--- src/rtl/seq_det_pkg.sv ---
// Shared types and defaults for the programmable serial sequence detector.
package seq_det_pkg;

    typedef enum logic [1:0] {
        ST_IDLE = 2'd0,
        ST_FILL = 2'd1,
        ST_HUNT = 2'd2
    } state_t;

    localparam int DEF_PAT_W = 8;
    localparam int DEF_CNT_W = 8;
    localparam logic [7:0] DEF_RST_PAT = 8'b0000_1010;
    localparam int DEF_RST_LEN = 4;

    // Length fields must hold 0..pat_w inclusive.
    function automatic int len_w(input int pat_w);
        return $clog2(pat_w + 1);
    endfunction

endpackage

--- src/rtl/seq_det_if.sv ---
// Bus bundle for seq_det_prog: configuration, serial input and detector outputs.
interface seq_det_if
    import seq_det_pkg::*;
#(
    parameter int PAT_W = DEF_PAT_W,
    parameter int CNT_W = DEF_CNT_W
);
    localparam int LEN_W = len_w(PAT_W);

    // in_valid qualifies in_bit on each rising edge; there is no backpressure,
    // every qualified bit is consumed. cfg_we wins over in_valid on the same edge.
    logic              cfg_we;
    logic [PAT_W-1:0]  cfg_pattern;
    logic [LEN_W-1:0]  cfg_len;
    logic              cfg_overlap;
    logic              in_valid;
    logic              in_bit;
    logic              match;
    logic [CNT_W-1:0]  match_count;
    logic              active;

    modport master (
        output cfg_we, cfg_pattern, cfg_len, cfg_overlap, in_valid, in_bit,
        input  match, match_count, active
    );

    modport slave (
        input  cfg_we, cfg_pattern, cfg_len, cfg_overlap, in_valid, in_bit,
        output match, match_count, active
    );

endinterface

--- src/rtl/seq_det_cmp.sv ---
// Combinational masked compare of the low len bits of history against the pattern.
module seq_det_cmp #(
    parameter int PAT_W = 8,
    parameter int LEN_W = 4
) (
    input  logic [PAT_W-1:0] hist_i,
    input  logic [PAT_W-1:0] pattern_i,
    input  logic [LEN_W-1:0] len_i,
    output logic             eq_o
);

    logic [PAT_W-1:0] mask;

    always_comb begin
        mask = '0;
        for (int i = 0; i < PAT_W; i++) begin
            mask[i] = (LEN_W'(i) < len_i);
        end
    end

    assign eq_o = (((hist_i ^ pattern_i) & mask) == '0);

endmodule

--- src/rtl/seq_det_prog.sv ---
// Runtime-programmable serial sequence detector with overlap/non-overlap modes.
// Optional saturating match counter built when SEQ_DET_COUNT_EN is defined.
module seq_det_prog
    import seq_det_pkg::*;
#(
    parameter int               PAT_W   = DEF_PAT_W,
    parameter int               CNT_W   = DEF_CNT_W,
    parameter logic [PAT_W-1:0] RST_PAT = PAT_W'(DEF_RST_PAT),
    parameter int               RST_LEN = DEF_RST_LEN,
    parameter bit               RST_OVL = 1'b1
) (
    input  logic     clk,
    input  logic     rst,
    seq_det_if.slave bus,
    output state_t   dbg_state_o
);

    localparam int LEN_W = len_w(PAT_W);
    localparam logic [LEN_W-1:0] RST_LEN_C =
        (RST_LEN > PAT_W) ? LEN_W'(PAT_W) : LEN_W'(RST_LEN);
    localparam state_t RST_STATE = (RST_LEN_C == '0) ? ST_IDLE : ST_FILL;

    state_t           state_q;
    logic [PAT_W-1:0] pattern_q;
    logic [LEN_W-1:0] len_q;
    logic             ovl_q;
    logic [PAT_W-1:0] hist_q;
    logic [LEN_W-1:0] fill_q;
    logic             match_q;

    logic [PAT_W-1:0] hist_d;
    logic [LEN_W-1:0] fill_d;
    logic [LEN_W-1:0] cfg_len_c;
    logic             accept;
    logic             eq;
    logic             hit;

    // Oversized lengths behave as the full pattern width.
    assign cfg_len_c = (int'(bus.cfg_len) > PAT_W) ? LEN_W'(PAT_W) : bus.cfg_len;

    assign accept = bus.in_valid && !bus.cfg_we && (state_q != ST_IDLE);
    assign hist_d = {hist_q[PAT_W-2:0], bus.in_bit};
    assign fill_d = (fill_q < len_q) ? fill_q + LEN_W'(1) : fill_q;

    seq_det_cmp #(
        .PAT_W (PAT_W),
        .LEN_W (LEN_W)
    ) u_cmp (
        .hist_i    (hist_d),
        .pattern_i (pattern_q),
        .len_i     (len_q),
        .eq_o      (eq)
    );

    assign hit = accept && (fill_d == len_q) && eq;

    always_ff @(posedge clk) begin
        if (!rst) begin
            state_q   <= RST_STATE;
            pattern_q <= RST_PAT;
            len_q     <= RST_LEN_C;
            ovl_q     <= RST_OVL;
            hist_q    <= '0;
            fill_q    <= '0;
            match_q   <= 1'b0;
        end else if (bus.cfg_we) begin
            state_q   <= (cfg_len_c == '0) ? ST_IDLE : ST_FILL;
            pattern_q <= bus.cfg_pattern;
            len_q     <= cfg_len_c;
            ovl_q     <= bus.cfg_overlap;
            hist_q    <= '0;
            fill_q    <= '0;
            match_q   <= 1'b0;
        end else if (accept) begin
            hist_q  <= hist_d;
            match_q <= hit;
            // Non-overlap restarts the fill so old history cannot contribute.
            if (hit && !ovl_q) begin
                fill_q  <= '0;
                state_q <= ST_FILL;
            end else begin
                fill_q  <= fill_d;
                state_q <= (fill_d == len_q) ? ST_HUNT : ST_FILL;
            end
        end else begin
            match_q <= 1'b0;
        end
    end

`ifdef SEQ_DET_COUNT_EN
    logic [CNT_W-1:0] cnt_q;

    always_ff @(posedge clk) begin
        if (!rst) begin
            cnt_q <= '0;
        end else if (bus.cfg_we) begin
            cnt_q <= '0;
        end else if (hit && (cnt_q != '1)) begin
            cnt_q <= cnt_q + CNT_W'(1);
        end
    end

    assign bus.match_count = cnt_q;
`else
    assign bus.match_count = '0;
`endif

    assign bus.match    = match_q;
    assign bus.active   = (len_q != '0);
    assign dbg_state_o  = state_q;

endmodule

--- src/flat_wrapper.sv ---
// flat-port wrapper written by rule: the top's interface ports become plain ports
module seq_det_prog_flat import seq_det_pkg::*;
#(
    parameter int               PAT_W   = DEF_PAT_W,
    parameter int               CNT_W   = DEF_CNT_W,
    parameter logic [PAT_W-1:0] RST_PAT = PAT_W'(DEF_RST_PAT),
    parameter int               RST_LEN = DEF_RST_LEN,
    parameter bit               RST_OVL = 1'b1
)
  (clk, rst, dbg_state_o, bus_cfg_we, bus_cfg_pattern, bus_cfg_len, bus_cfg_overlap, bus_in_valid, bus_in_bit, bus_match, bus_match_count, bus_active);
  seq_det_if #(.PAT_W(PAT_W), .CNT_W(CNT_W)) bus_i ();
  input  logic clk;
  input  logic rst;
  output state_t dbg_state_o;
  input wire logic [$bits(bus_i.cfg_we)-1:0] bus_cfg_we;
  input wire logic [$bits(bus_i.cfg_pattern)-1:0] bus_cfg_pattern;
  input wire logic [$bits(bus_i.cfg_len)-1:0] bus_cfg_len;
  input wire logic [$bits(bus_i.cfg_overlap)-1:0] bus_cfg_overlap;
  input wire logic [$bits(bus_i.in_valid)-1:0] bus_in_valid;
  input wire logic [$bits(bus_i.in_bit)-1:0] bus_in_bit;
  output wire logic [$bits(bus_i.match)-1:0] bus_match;
  output wire logic [$bits(bus_i.match_count)-1:0] bus_match_count;
  output wire logic [$bits(bus_i.active)-1:0] bus_active;
  assign bus_i.cfg_we = bus_cfg_we;
  assign bus_i.cfg_pattern = bus_cfg_pattern;
  assign bus_i.cfg_len = bus_cfg_len;
  assign bus_i.cfg_overlap = bus_cfg_overlap;
  assign bus_i.in_valid = bus_in_valid;
  assign bus_i.in_bit = bus_in_bit;
  assign bus_match = bus_i.match;
  assign bus_match_count = bus_i.match_count;
  assign bus_active = bus_i.active;
  seq_det_prog #(.PAT_W(PAT_W), .CNT_W(CNT_W), .RST_PAT(RST_PAT), .RST_LEN(RST_LEN), .RST_OVL(RST_OVL)) u_core (.clk(clk), .rst(rst), .bus(bus_i), .dbg_state_o(dbg_state_o));
endmodule
--- config.mk ---
export PLATFORM = asap7
export DESIGN_NAME = seq_det_prog_flat
export DESIGN_NICKNAME = d
export VERILOG_FILES = /design/src/rtl/seq_det_pkg.sv /design/src/rtl/seq_det_if.sv /design/src/rtl/seq_det_cmp.sv /design/src/rtl/seq_det_prog.sv /design/src/flat_wrapper.sv
export SDC_FILE = /design/constraint.sdc
export NUM_CORES = 1
export LEC_CHECK = 0
export ABC_CLOCK_PERIOD_IN_PS = 300
export BUFFER_PORTS_ARGS = -buffer_cell BUFx2_ASAP7_75t_R
export CORE_AREA = 0.5 0.5 8.5 8.7
export CORNER = BC
export DETAILED_ROUTE_END_ITERATION = 6
export DIE_AREA = 0 0 9 9.2
export GPL_ROUTABILITY_DRIVEN = 1
export PLACE_DENSITY = 0.65
export SLEW_MARGIN = 30
export SYNTH_ARGS = -nofsm -noshare
export SYNTH_HDL_FRONTEND = slang
export SYNTH_SLANG_ARGS = --single-unit
--- constraint.sdc ---
# times in ps, capacitances in fF
create_clock -name clk -period 300 [get_ports clk]
set_input_delay 45 -clock clk [delete_from_list [all_inputs] [get_ports clk]]
set_output_delay 45 -clock clk [all_outputs]
set_load 5 [all_outputs]
==> results_dict.tcl, run 1 <==
set metrics [dict create \
    use_m2_pct 13.2 \
    ctsResizeCount 0 \
    maxCapViolations 0 \
    hpwlAfterDp_um 307 \
    cts-hold-fix-buffers 0 \
    rows 30 \
    required_ps 330 \
    cts.sinks 27 \
    yosysSeqAreaShare_pct 31.8 \
    drtIter0Drc 58 \
    total_leakage_power_nw 16.9 \
    peakVddDrop_mv 2.01 \
    yosys_register_bits 27 \
    avgRoutedWirePerCell_um 1.45 \
    m3_usage_pct 13.2 \
    grt_pass1_wl_um 657 \
    syn2layout_area_growth_pct 9.83 \
    diodes 0 \
    use_m4_pct 1.38 \
    synth_warnings 1 \
    final-max-slew-violation-count 0 \
    grt_pass1_vias 1550 \
    synthXorXnorAreaFrac_pct 8.53 \
    yosys.area_share.simple_pct 24.1 \
    worstHoldPathType "in2reg" \
    dieHeight_um 9.20 \
    crit_type "reg2reg" \
    grt-busiest-layer "M2" \
    clk_latency_ps 38 \
    synth_ff_type "DFFHQNx1" \
    fin_tns_setup_ps 0 \
    fin_crit_sh_pct 83.0 \
    rsz0062_at_grt "false" \
    io_pins 30 \
    layout-drive-gt1-share_pct 41.3 \
    syn_area_per_cell_um2 0.125 \
    powerDensity_nw_per_um2 10100 \
    die_w_um 9 \
    period_needed_ps 249 \
    grt-ovfl-total 0 \
    vias 1643 \
    relSlewSlack_pct 81.3 \
    reg2reg_depth 7 \
    synthAdderAreaFrac_pct 0 \
    skew_ps 3.45 \
    endpoint_kind "flip-flop" \
    drtAntennaViolNets 0 \
    start_util_pct 38.5 \
    cts.htree.levels 1 \
    ys_async_sr_fraction_pct 0 \
    worstSetupStartpointType "flip-flop" \
    cts_made_buffers 3 \
    utilization_pct 42.3 \
    ys_types 36 \
    cts_tree "done" \
    place.gp.congestion 0.512 \
    nFillCells 339 \
    cts_setup_buffers 0 \
    nets 232 \
    finalSetupViolCount 0 \
    crit_path_max_fanout 8 \
    synth_comb_area_leader "compound AO/OA/AOI/OAI gates" \
    grt_max_degree 26 \
    die-area_um2 82.8 \
    core-area_um2 64.3 \
    worstMarginPinSlew_ps 59.8 \
    clk_pin_slew_ps 33 \
    outcome "finished clean" \
    clk_path_buf_depth 2 \
    first_pass_iters 2 \
    drc 0 \
    max_freq_ghz 4.02 \
    grtUsageTotal_pct 6.12 \
    hold_viol 0 \
    viasPerCell 6.02 \
    port_buffers 21 \
    cp.arrival_ps 279 \
    synth_compound_area_share_pct 24.4 \
    root_buffer "BUFx2" \
    holdPathStages 3 \
    routed_wl_um 395 \
    synth_area_um2 24.8 \
    syn_inst 198 \
]
==> kinds of logic (layout without fill, tap and decap cells) <==
kind of cell	after synthesis	count (layout)
flip-flops	27	27
AO/OA/AOI/OAI	51	51
AND/OR/NAND/NOR	63	63
buffers and inverters	43	51
XOR/XNOR	13	13
other	1	8
==> registers in the layout (all words and copies together) (netlist names) <==
signal and flops:
u_core.pattern_q 8, u_core.hist_q 7, u_core.fill_q 4, u_core.len_q 4
u_core.dbg_state_o 2, u_core.bus.match 1, u_core.ovl_q 1
==> placed cells by master (no fill, tap or decap), types with 8 or more instances in the layout <==
cell type,Yosys,layout
INVx1,22,22
OA211x2,20,20
DFFHQNx1,27,27
NAND2x1,22,22
TIELOx1,1,8
OA21x2,8,8
XNOR2x2,8,8
AND2x2,9,9
AND3x1,8,8
BUFx2,15,25
AO21x1,8,8
==> synthesized netlist by cell type (3+ instances only) <==
| cell type | count | area (um^2) |
|---|---|---|
| OA211x2 | 20 | 2.33 |
| XNOR2x2 | 8 | 1.28 |
| BUFx2 | 15 | 1.09 |
| AO22x1 | 3 | 0.394 |
| AO21x1 | 8 | 0.700 |
| OR2x2 | 5 | 0.437 |
| OR3x1 | 6 | 0.525 |
| INVx1 | 22 | 0.962 |
| DFFHQNx1 | 27 | 7.87 |
| AND2x2 | 9 | 0.787 |
| OAI21x1 | 4 | 0.467 |
| OA21x2 | 8 | 0.816 |
| NAND2x1 | 22 | 1.92 |
| XOR2x2 | 3 | 0.481 |
| NOR2x1 | 3 | 0.262 |
| AND3x1 | 8 | 0.700 |
| AND4x1 | 4 | 0.408 |
==> critical path: stages (launching register included) <==
cell and delay, ps:
DFFHQNx1 62, XNOR2x1 29, NAND2x2 14, OR3x1 27, AND4x1 15, OR5x1 48
AOI211x1 20, AO33x2 24
==> power by group <==
| part | switching (mW) | internal (mW) | total (mW) |
|---|---|---|---|
| sequential | 0.00757 | 0.142 | 0.149 |
| combinational | 0.0331 | 0.0329 | 0.0661 |
| clock | 0.0410 | 0.0180 | 0.0590 |
| total | 0.0817 | 0.193 | 0.274 |
==> cell type report <==
cell class                      count  area [um^2]  share of cell area, %
Multi-Input combinational cell    127         14.1                   51.9
Sequential cell                    27         7.87                   28.9
Tap cell                           60         1.75                   6.43
Timing Repair Buffer               24         1.79                   6.59
Tie cell                            8        0.350                   1.29
Clock buffer                        4        0.292                   1.07
Inverter                           23         1.02                   3.75
==> stage by stage <==
stage	total power [mW]	area (um^2)	hold slack, ps	cells	worst slack [ps]
finish	0.274	27.2	16.8	273	51.1
global route	0.281	27.2	16.4	273	44.1
CTS	0.276	27.2	16.6	273	52.0
detailed placement	0.221	26.9	48.2	269	52.9
global placement	0.221	26.9	48.3	269	52.9
floorplan	0.215	25.1	45.8	205	69.7
==> final timing paths <==
kind,start,end,slack (ps)
min,bus_cfg_overlap,u_core.ovl_q,17
max,u_core.len_q[2],u_core.dbg_state_o[1],51
min reg2reg,u_core.pattern_q[3],u_core.pattern_q[3],50
max reg2reg,u_core.len_q[2],u_core.dbg_state_o[1],51
==> layer usage <==
layer	vias to the layer above	routed length, um
M1	685	-
M2	860	157
M3	72	206
M4	26	16
M5	0	14
M6	0	0
M7	-	0
Note: power is estimated with default switching activity, not from simulation.
==> run 2, diff against run 1 <==
--- a/config.mk
+++ b/config.mk
@@ -5,14 +5,14 @@
 export SDC_FILE = /design/constraint.sdc
 export NUM_CORES = 1
 export LEC_CHECK = 0
-export ABC_CLOCK_PERIOD_IN_PS = 300
+export ABC_CLOCK_PERIOD_IN_PS = 225
 export BUFFER_PORTS_ARGS = -buffer_cell BUFx2_ASAP7_75t_R
 export CORE_AREA = 0.5 0.5 8.5 8.7
 export CORNER = BC
 export DETAILED_ROUTE_END_ITERATION = 6
 export DIE_AREA = 0 0 9 9.2
 export GPL_ROUTABILITY_DRIVEN = 1
-export PLACE_DENSITY = 0.65
+export PLACE_DENSITY = 0.67
 export SLEW_MARGIN = 30
 export SYNTH_ARGS = -nofsm -noshare
 export SYNTH_HDL_FRONTEND = slang
==> constraint.sdc (replaced) <==
# times in ps, capacitances in fF
create_clock -name clk -period 225 [get_ports clk]
set_input_delay 33.75 -clock clk [delete_from_list [all_inputs] [get_ports clk]]
set_output_delay 33.75 -clock clk [all_outputs]
set_load 5 [all_outputs]
==> results_dict.tcl, run 2 (synthesis results as in run 1) <==
set metrics [dict create \
    hpwlAfterDp_um 330 \
    maxCapViolations 0 \
    fin_crit_sh_pct 98.1 \
    max_freq_ghz 4.53 \
    use_m4_pct 0.921 \
    peakVddDrop_mv 3.06 \
    drtAntennaViolNets 0 \
    io_pins 30 \
    worstSetupStartpointType "flip-flop" \
    root_buffer "BUFx2" \
    clk_pin_slew_ps 34 \
    cp.arrival_ps 262 \
    crit_path_top_delay_cell "DFFHQNx1" \
    cts.sinks 27 \
    place_ws_ps -3.24 \
    nets 245 \
    hold_viol 0 \
    final-max-slew-violation-count 0 \
    core-area_um2 64.3 \
    drc 0 \
    largest_reg_flops 8 \
    rsz0062_at_grt "true" \
    clk_path_buf_depth 2 \
    reg2reg_depth 8 \
    utilization_pct 44.3 \
    place.gp.congestion 0.505 \
    outcome "finished clean" \
    finalSetupViolCount 0 \
    routed_wl_um 422 \
    cts_made_buffers 3 \
    grt-ovfl-total 0 \
    final_common_cell "DFFHQNx1" \
    fin_ws_ps 4.23 \
    grt_max_degree 26 \
    crit_buf_inv 1 \
    first_pass_iters 3 \
    largest-register "u_core.pattern_q" \
    required_ps 267 \
    total_leakage_power_nw 18.6 \
    m3_usage_pct 13.1 \
    regArea_um2 7.89 \
    crit_family "compound AO/OA/AOI/OAI gates" \
    crit_path_max_fanout 9 \
    worstMarginPinSlew_ps 63.1 \
    grt-busiest-layer "M2" \
    relSlewSlack_pct 80.3 \
    cp_num_cells 8 \
    cts_tree "done" \
    port_buffers 21 \
    path_cells "BUFx3, AND3x1, AO32x1, OA211x2, OAI21x1, OR3x1, OA211x2, OR3x1" \
    nFillCells 340 \
    syn2layout_area_growth_pct 14.9 \
    cts.htree.levels 1 \
    clk_latency_ps 38 \
    die_w_um 9 \
    most-common-layout-cells "26 x DFFHQNx1, 25 x BUFx2, 22 x NAND2x1, 21 x INVx1, 20 x OA211x2" \
    slowest_delay_ps 47 \
    use_m2_pct 15.4 \
    layout-drive-gt1-share_pct 46.5 \
    multi_input_area_um2 14.2 \
    diodes 0 \
    rows 30 \
    finalPower_uw 373 \
    worstHoldPathType "in2reg" \
    drtIter0Drc 37 \
    dp_cells 281 \
    grtUsageTotal_pct 6.55 \
    crit_type "reg2reg" \
    avgRoutedWirePerCell_um 1.48 \
    period_needed_ps 221 \
    die-area_um2 82.8 \
    powerDensity_nw_per_um2 13100 \
    viasPerCell 6.08 \
    holdPathStages 3 \
    top_regs "u_core.pattern_q: 8 flops, u_core.hist_q: 7 flops" \
    skew_ps 4.09 \
    layout.cells.non_filler 286 \
    vias 1739 \
    grt_pass1_wl_um 696 \
    grt_pass1_vias 1652 \
    cts-hold-fix-buffers 0 \
    start_util_pct 38.5 \
    dieHeight_um 9.20 \
    endpoint_kind "flip-flop" \
]
==> run 2: worst reg2reg max path, delay by kind of cell, from the launching register on <==
family,cells,stage delay (ps)
AOI/OAI and AO/OA,4,79
DFF,1,47
and+or+nand+nor,3,76
buffers and inverters,1,22
==> run 2: area by class of cell <==
type / instances / area share (%)
inverters: 23 / 3.64
clock buffers: 4 / 1.02
tie cells: 8 / 1.23
well taps: 60 / 6.15
multi-input cells: 127 / 49.7
repair buffers: 37 / 10.5
flip-flops and latches: 27 / 27.7
==> run 2: power by group <==
group,leakage (nW),switching (mW),internal [mW]
Combinational,14.1,0.0483,0.0489
Sequential,4.30,0.00763,0.189
Clock,0.174,0.0549,0.0240
==> run 2: repair_timing <==
item | CTS | global route
setup buffers | 0 | 1
setup endpoints to repair | 1 | 1
resized for setup | 1 | 2
pin swaps | 0 | 5
==> run 2: worst paths after layout <==
path / end / startpoint / slack (ps)
setup / recovery: u_core.fill_q[0] / u_core.len_q[3] / 4
hold / removal: u_core.ovl_q / bus_cfg_overlap / 5
setup reg to reg: u_core.fill_q[0] / u_core.len_q[3] / 4
hold reg to reg: u_core.pattern_q[1] / u_core.pattern_q[1] / 49
==> run 2: metal layers <==
| layer | part of all wire, % | up-vias | routed length (um) |
|---|---|---|---|
| M7 | 0 | - | 0 |
| M6 | 0 | 0 | 0 |
| M5 | 3.6 | 0 | 15 |
| M4 | 5.0 | 20 | 21 |
| M3 | 49 | 71 | 207 |
| M2 | 42 | 937 | 178 |
| M1 | - | 711 | - |
==> run 2: through the flow <==
step / hold WS [ps] / TNS, ps / area, um^2
after floorplan: 35.9 / -1.73 / 25.2
after global placement: 47.5 / -0.741 / 28.0
after detailed placement: 47.7 / -3.49 / 28.0
after CTS: 4.57 / 0 / 28.3
after global routing: 4.12 / -2.56 / 28.5
final: 5.11 / 0 / 28.5
==> run 3, diff against run 2 <==
--- a/config.mk
+++ b/config.mk
@@ -12,7 +12,7 @@
 export DETAILED_ROUTE_END_ITERATION = 6
 export DIE_AREA = 0 0 9 9.2
 export GPL_ROUTABILITY_DRIVEN = 1
-export PLACE_DENSITY = 0.67
+export PLACE_DENSITY = 0.65
 export SLEW_MARGIN = 30
 export SYNTH_ARGS = -nofsm -noshare
 export SYNTH_HDL_FRONTEND = slang
==> results_dict.tcl, run 3 (synthesis results as in run 1) <==
set metrics [dict create \
    max_freq_ghz 4.47 \
    vias 1770 \
    period_needed_ps 224 \
    grtUsageTotal_pct 7.08 \
    grt_pass1_vias 1627 \
    regArea_um2 7.89 \
    rsz0062_at_grt "true" \
    dieHeight_um 9.20 \
    largest-register "u_core.pattern_q" \
    required_ps 255 \
    fin_crit_sh_pct 99.4 \
    final_common_cell "DFFHQNx1" \
    die_w_um 9 \
    top_regs "u_core.pattern_q: 8 flops, u_core.hist_q: 7 flops" \
    core-area_um2 64.3 \
    total_leakage_power_nw 18.9 \
    outcome "finished clean" \
    relSlewSlack_pct 80.9 \
    drc 0 \
    finalPower_uw 373 \
    syn2layout_area_growth_pct 15.5 \
    utilization_pct 44.5 \
    maxCapViolations 0 \
    diodes 0 \
    worstHoldPathType "in2reg" \
    rows 30 \
    grt-ovfl-total 0 \
    most-common-layout-cells "26 x DFFHQNx1, 25 x BUFx2, 22 x INVx1, 22 x NAND2x1, 20 x OA211x2" \
    grt_max_degree 26 \
    nFillCells 351 \
    path_cells "INVx1, OA211x2, OR3x1, AND4x1, OR5x2, AOI211x1, AO33x2" \
    crit_type "reg2reg" \
    die-area_um2 82.8 \
    clk_latency_ps 38 \
    powerDensity_nw_per_um2 13000 \
    grt_pass1_wl_um 726 \
    multi_input_area_um2 14.2 \
    endpoint_kind "flip-flop" \
    slowest_delay_ps 49 \
    routed_wl_um 453 \
    worstSetupStartpointType "flip-flop" \
    crit_path_max_fanout 7 \
    drtIter0Drc 41 \
    largest_reg_flops 8 \
    cts_made_buffers 3 \
    place_ws_ps -3.81 \
    cts-hold-fix-buffers 0 \
    cts_setup_buffers 0 \
    cts_tree "done" \
    nets 247 \
    hold_ws_ps 4.97 \
    cts.sinks 27 \
    layout-drive-gt1-share_pct 46.5 \
    finalSetupViolCount 0 \
    skew_ps 3.61 \
    fin_tns_setup_ps 0 \
    cp.arrival_ps 253 \
    first_pass_iters 3 \
    hold_viol 0 \
    final-max-slew-violation-count 0 \
    io_pins 30 \
    clk_path_buf_depth 2 \
    root_buffer "BUFx2" \
    hpwlAfterDp_um 351 \
    viasPerCell 6.15 \
    crit_path_top_delay_cell "OR5x2" \
    start_util_pct 38.5 \
    clk_pin_slew_ps 34 \
    cts.htree.levels 1 \
    fin_ws_ps 1.33 \
    port_buffers 21 \
    worstMarginPinSlew_ps 61.1 \
    place.gp.congestion 0.552 \
    peakVddDrop_mv 2.82 \
    drtAntennaViolNets 0 \
    avgRoutedWirePerCell_um 1.57 \
]
run 3: final cells by class:
class | instances | share of cell area, %
tap | 60 | 6.11
clock buffer | 4 | 1.02
sequential | 27 | 27.6
timing repair buffer | 39 | 11.1
multi-input combinational | 127 | 49.5
tie | 8 | 1.22
inverter | 23 | 3.57
run 3: per-layer routing:
layer	wire length [um]	global-route usage [%]	vias up
M1	-	-	715
M4	28	1.23	20
M5	17	2.69	0
M6	0	0	0
M2	176	15.9	949
M7	0	0	-
M3	231	14.5	86
run 3: critical path: cells and delay by family (launching register included):
family | cells | cell delay, ps
flops | 1 | 44
buf+inv | 1 | 9
compound gates | 3 | 75
simple gates | 3 | 86
run 3: where the power goes:
group / internal (mW) / leakage [nW] / switching (mW)
Clock: 0.0240 / 0.174 / 0.0547
Sequential: 0.189 / 4.30 / 0.00755
Combinational: 0.0485 / 14.5 / 0.0491
run 3: path summary, 6_finish.rpt:
| path | start | end | slack, ps | cells past startpoint |
|---|---|---|---|---|
| max reg2reg | u_core.len_q[0] | u_core.dbg_state_o[1] | 1 | 7 |
| min | bus_cfg_overlap | u_core.ovl_q | 5 | 3 |
| min reg2reg | u_core.pattern_q[3] | u_core.pattern_q[3] | 49 | 2 |
| max | u_core.len_q[0] | u_core.dbg_state_o[1] | 1 | 7 |
run 3: timing repair:
item                                    CTS  global route
pin swaps                                 2             6
endpoints found under the setup margin    1             3
resized for setup                         1             2
run 3: stage by stage:
| stage | area, um^2 | std cells |
|---|---|---|
| after floorplan | 25.2 | 205 |
| after global placement | 28.2 | 284 |
| after detailed placement | 28.2 | 284 |
| after CTS | 28.5 | 288 |
| after global routing | 28.6 | 288 |
| final | 28.6 | 288 |
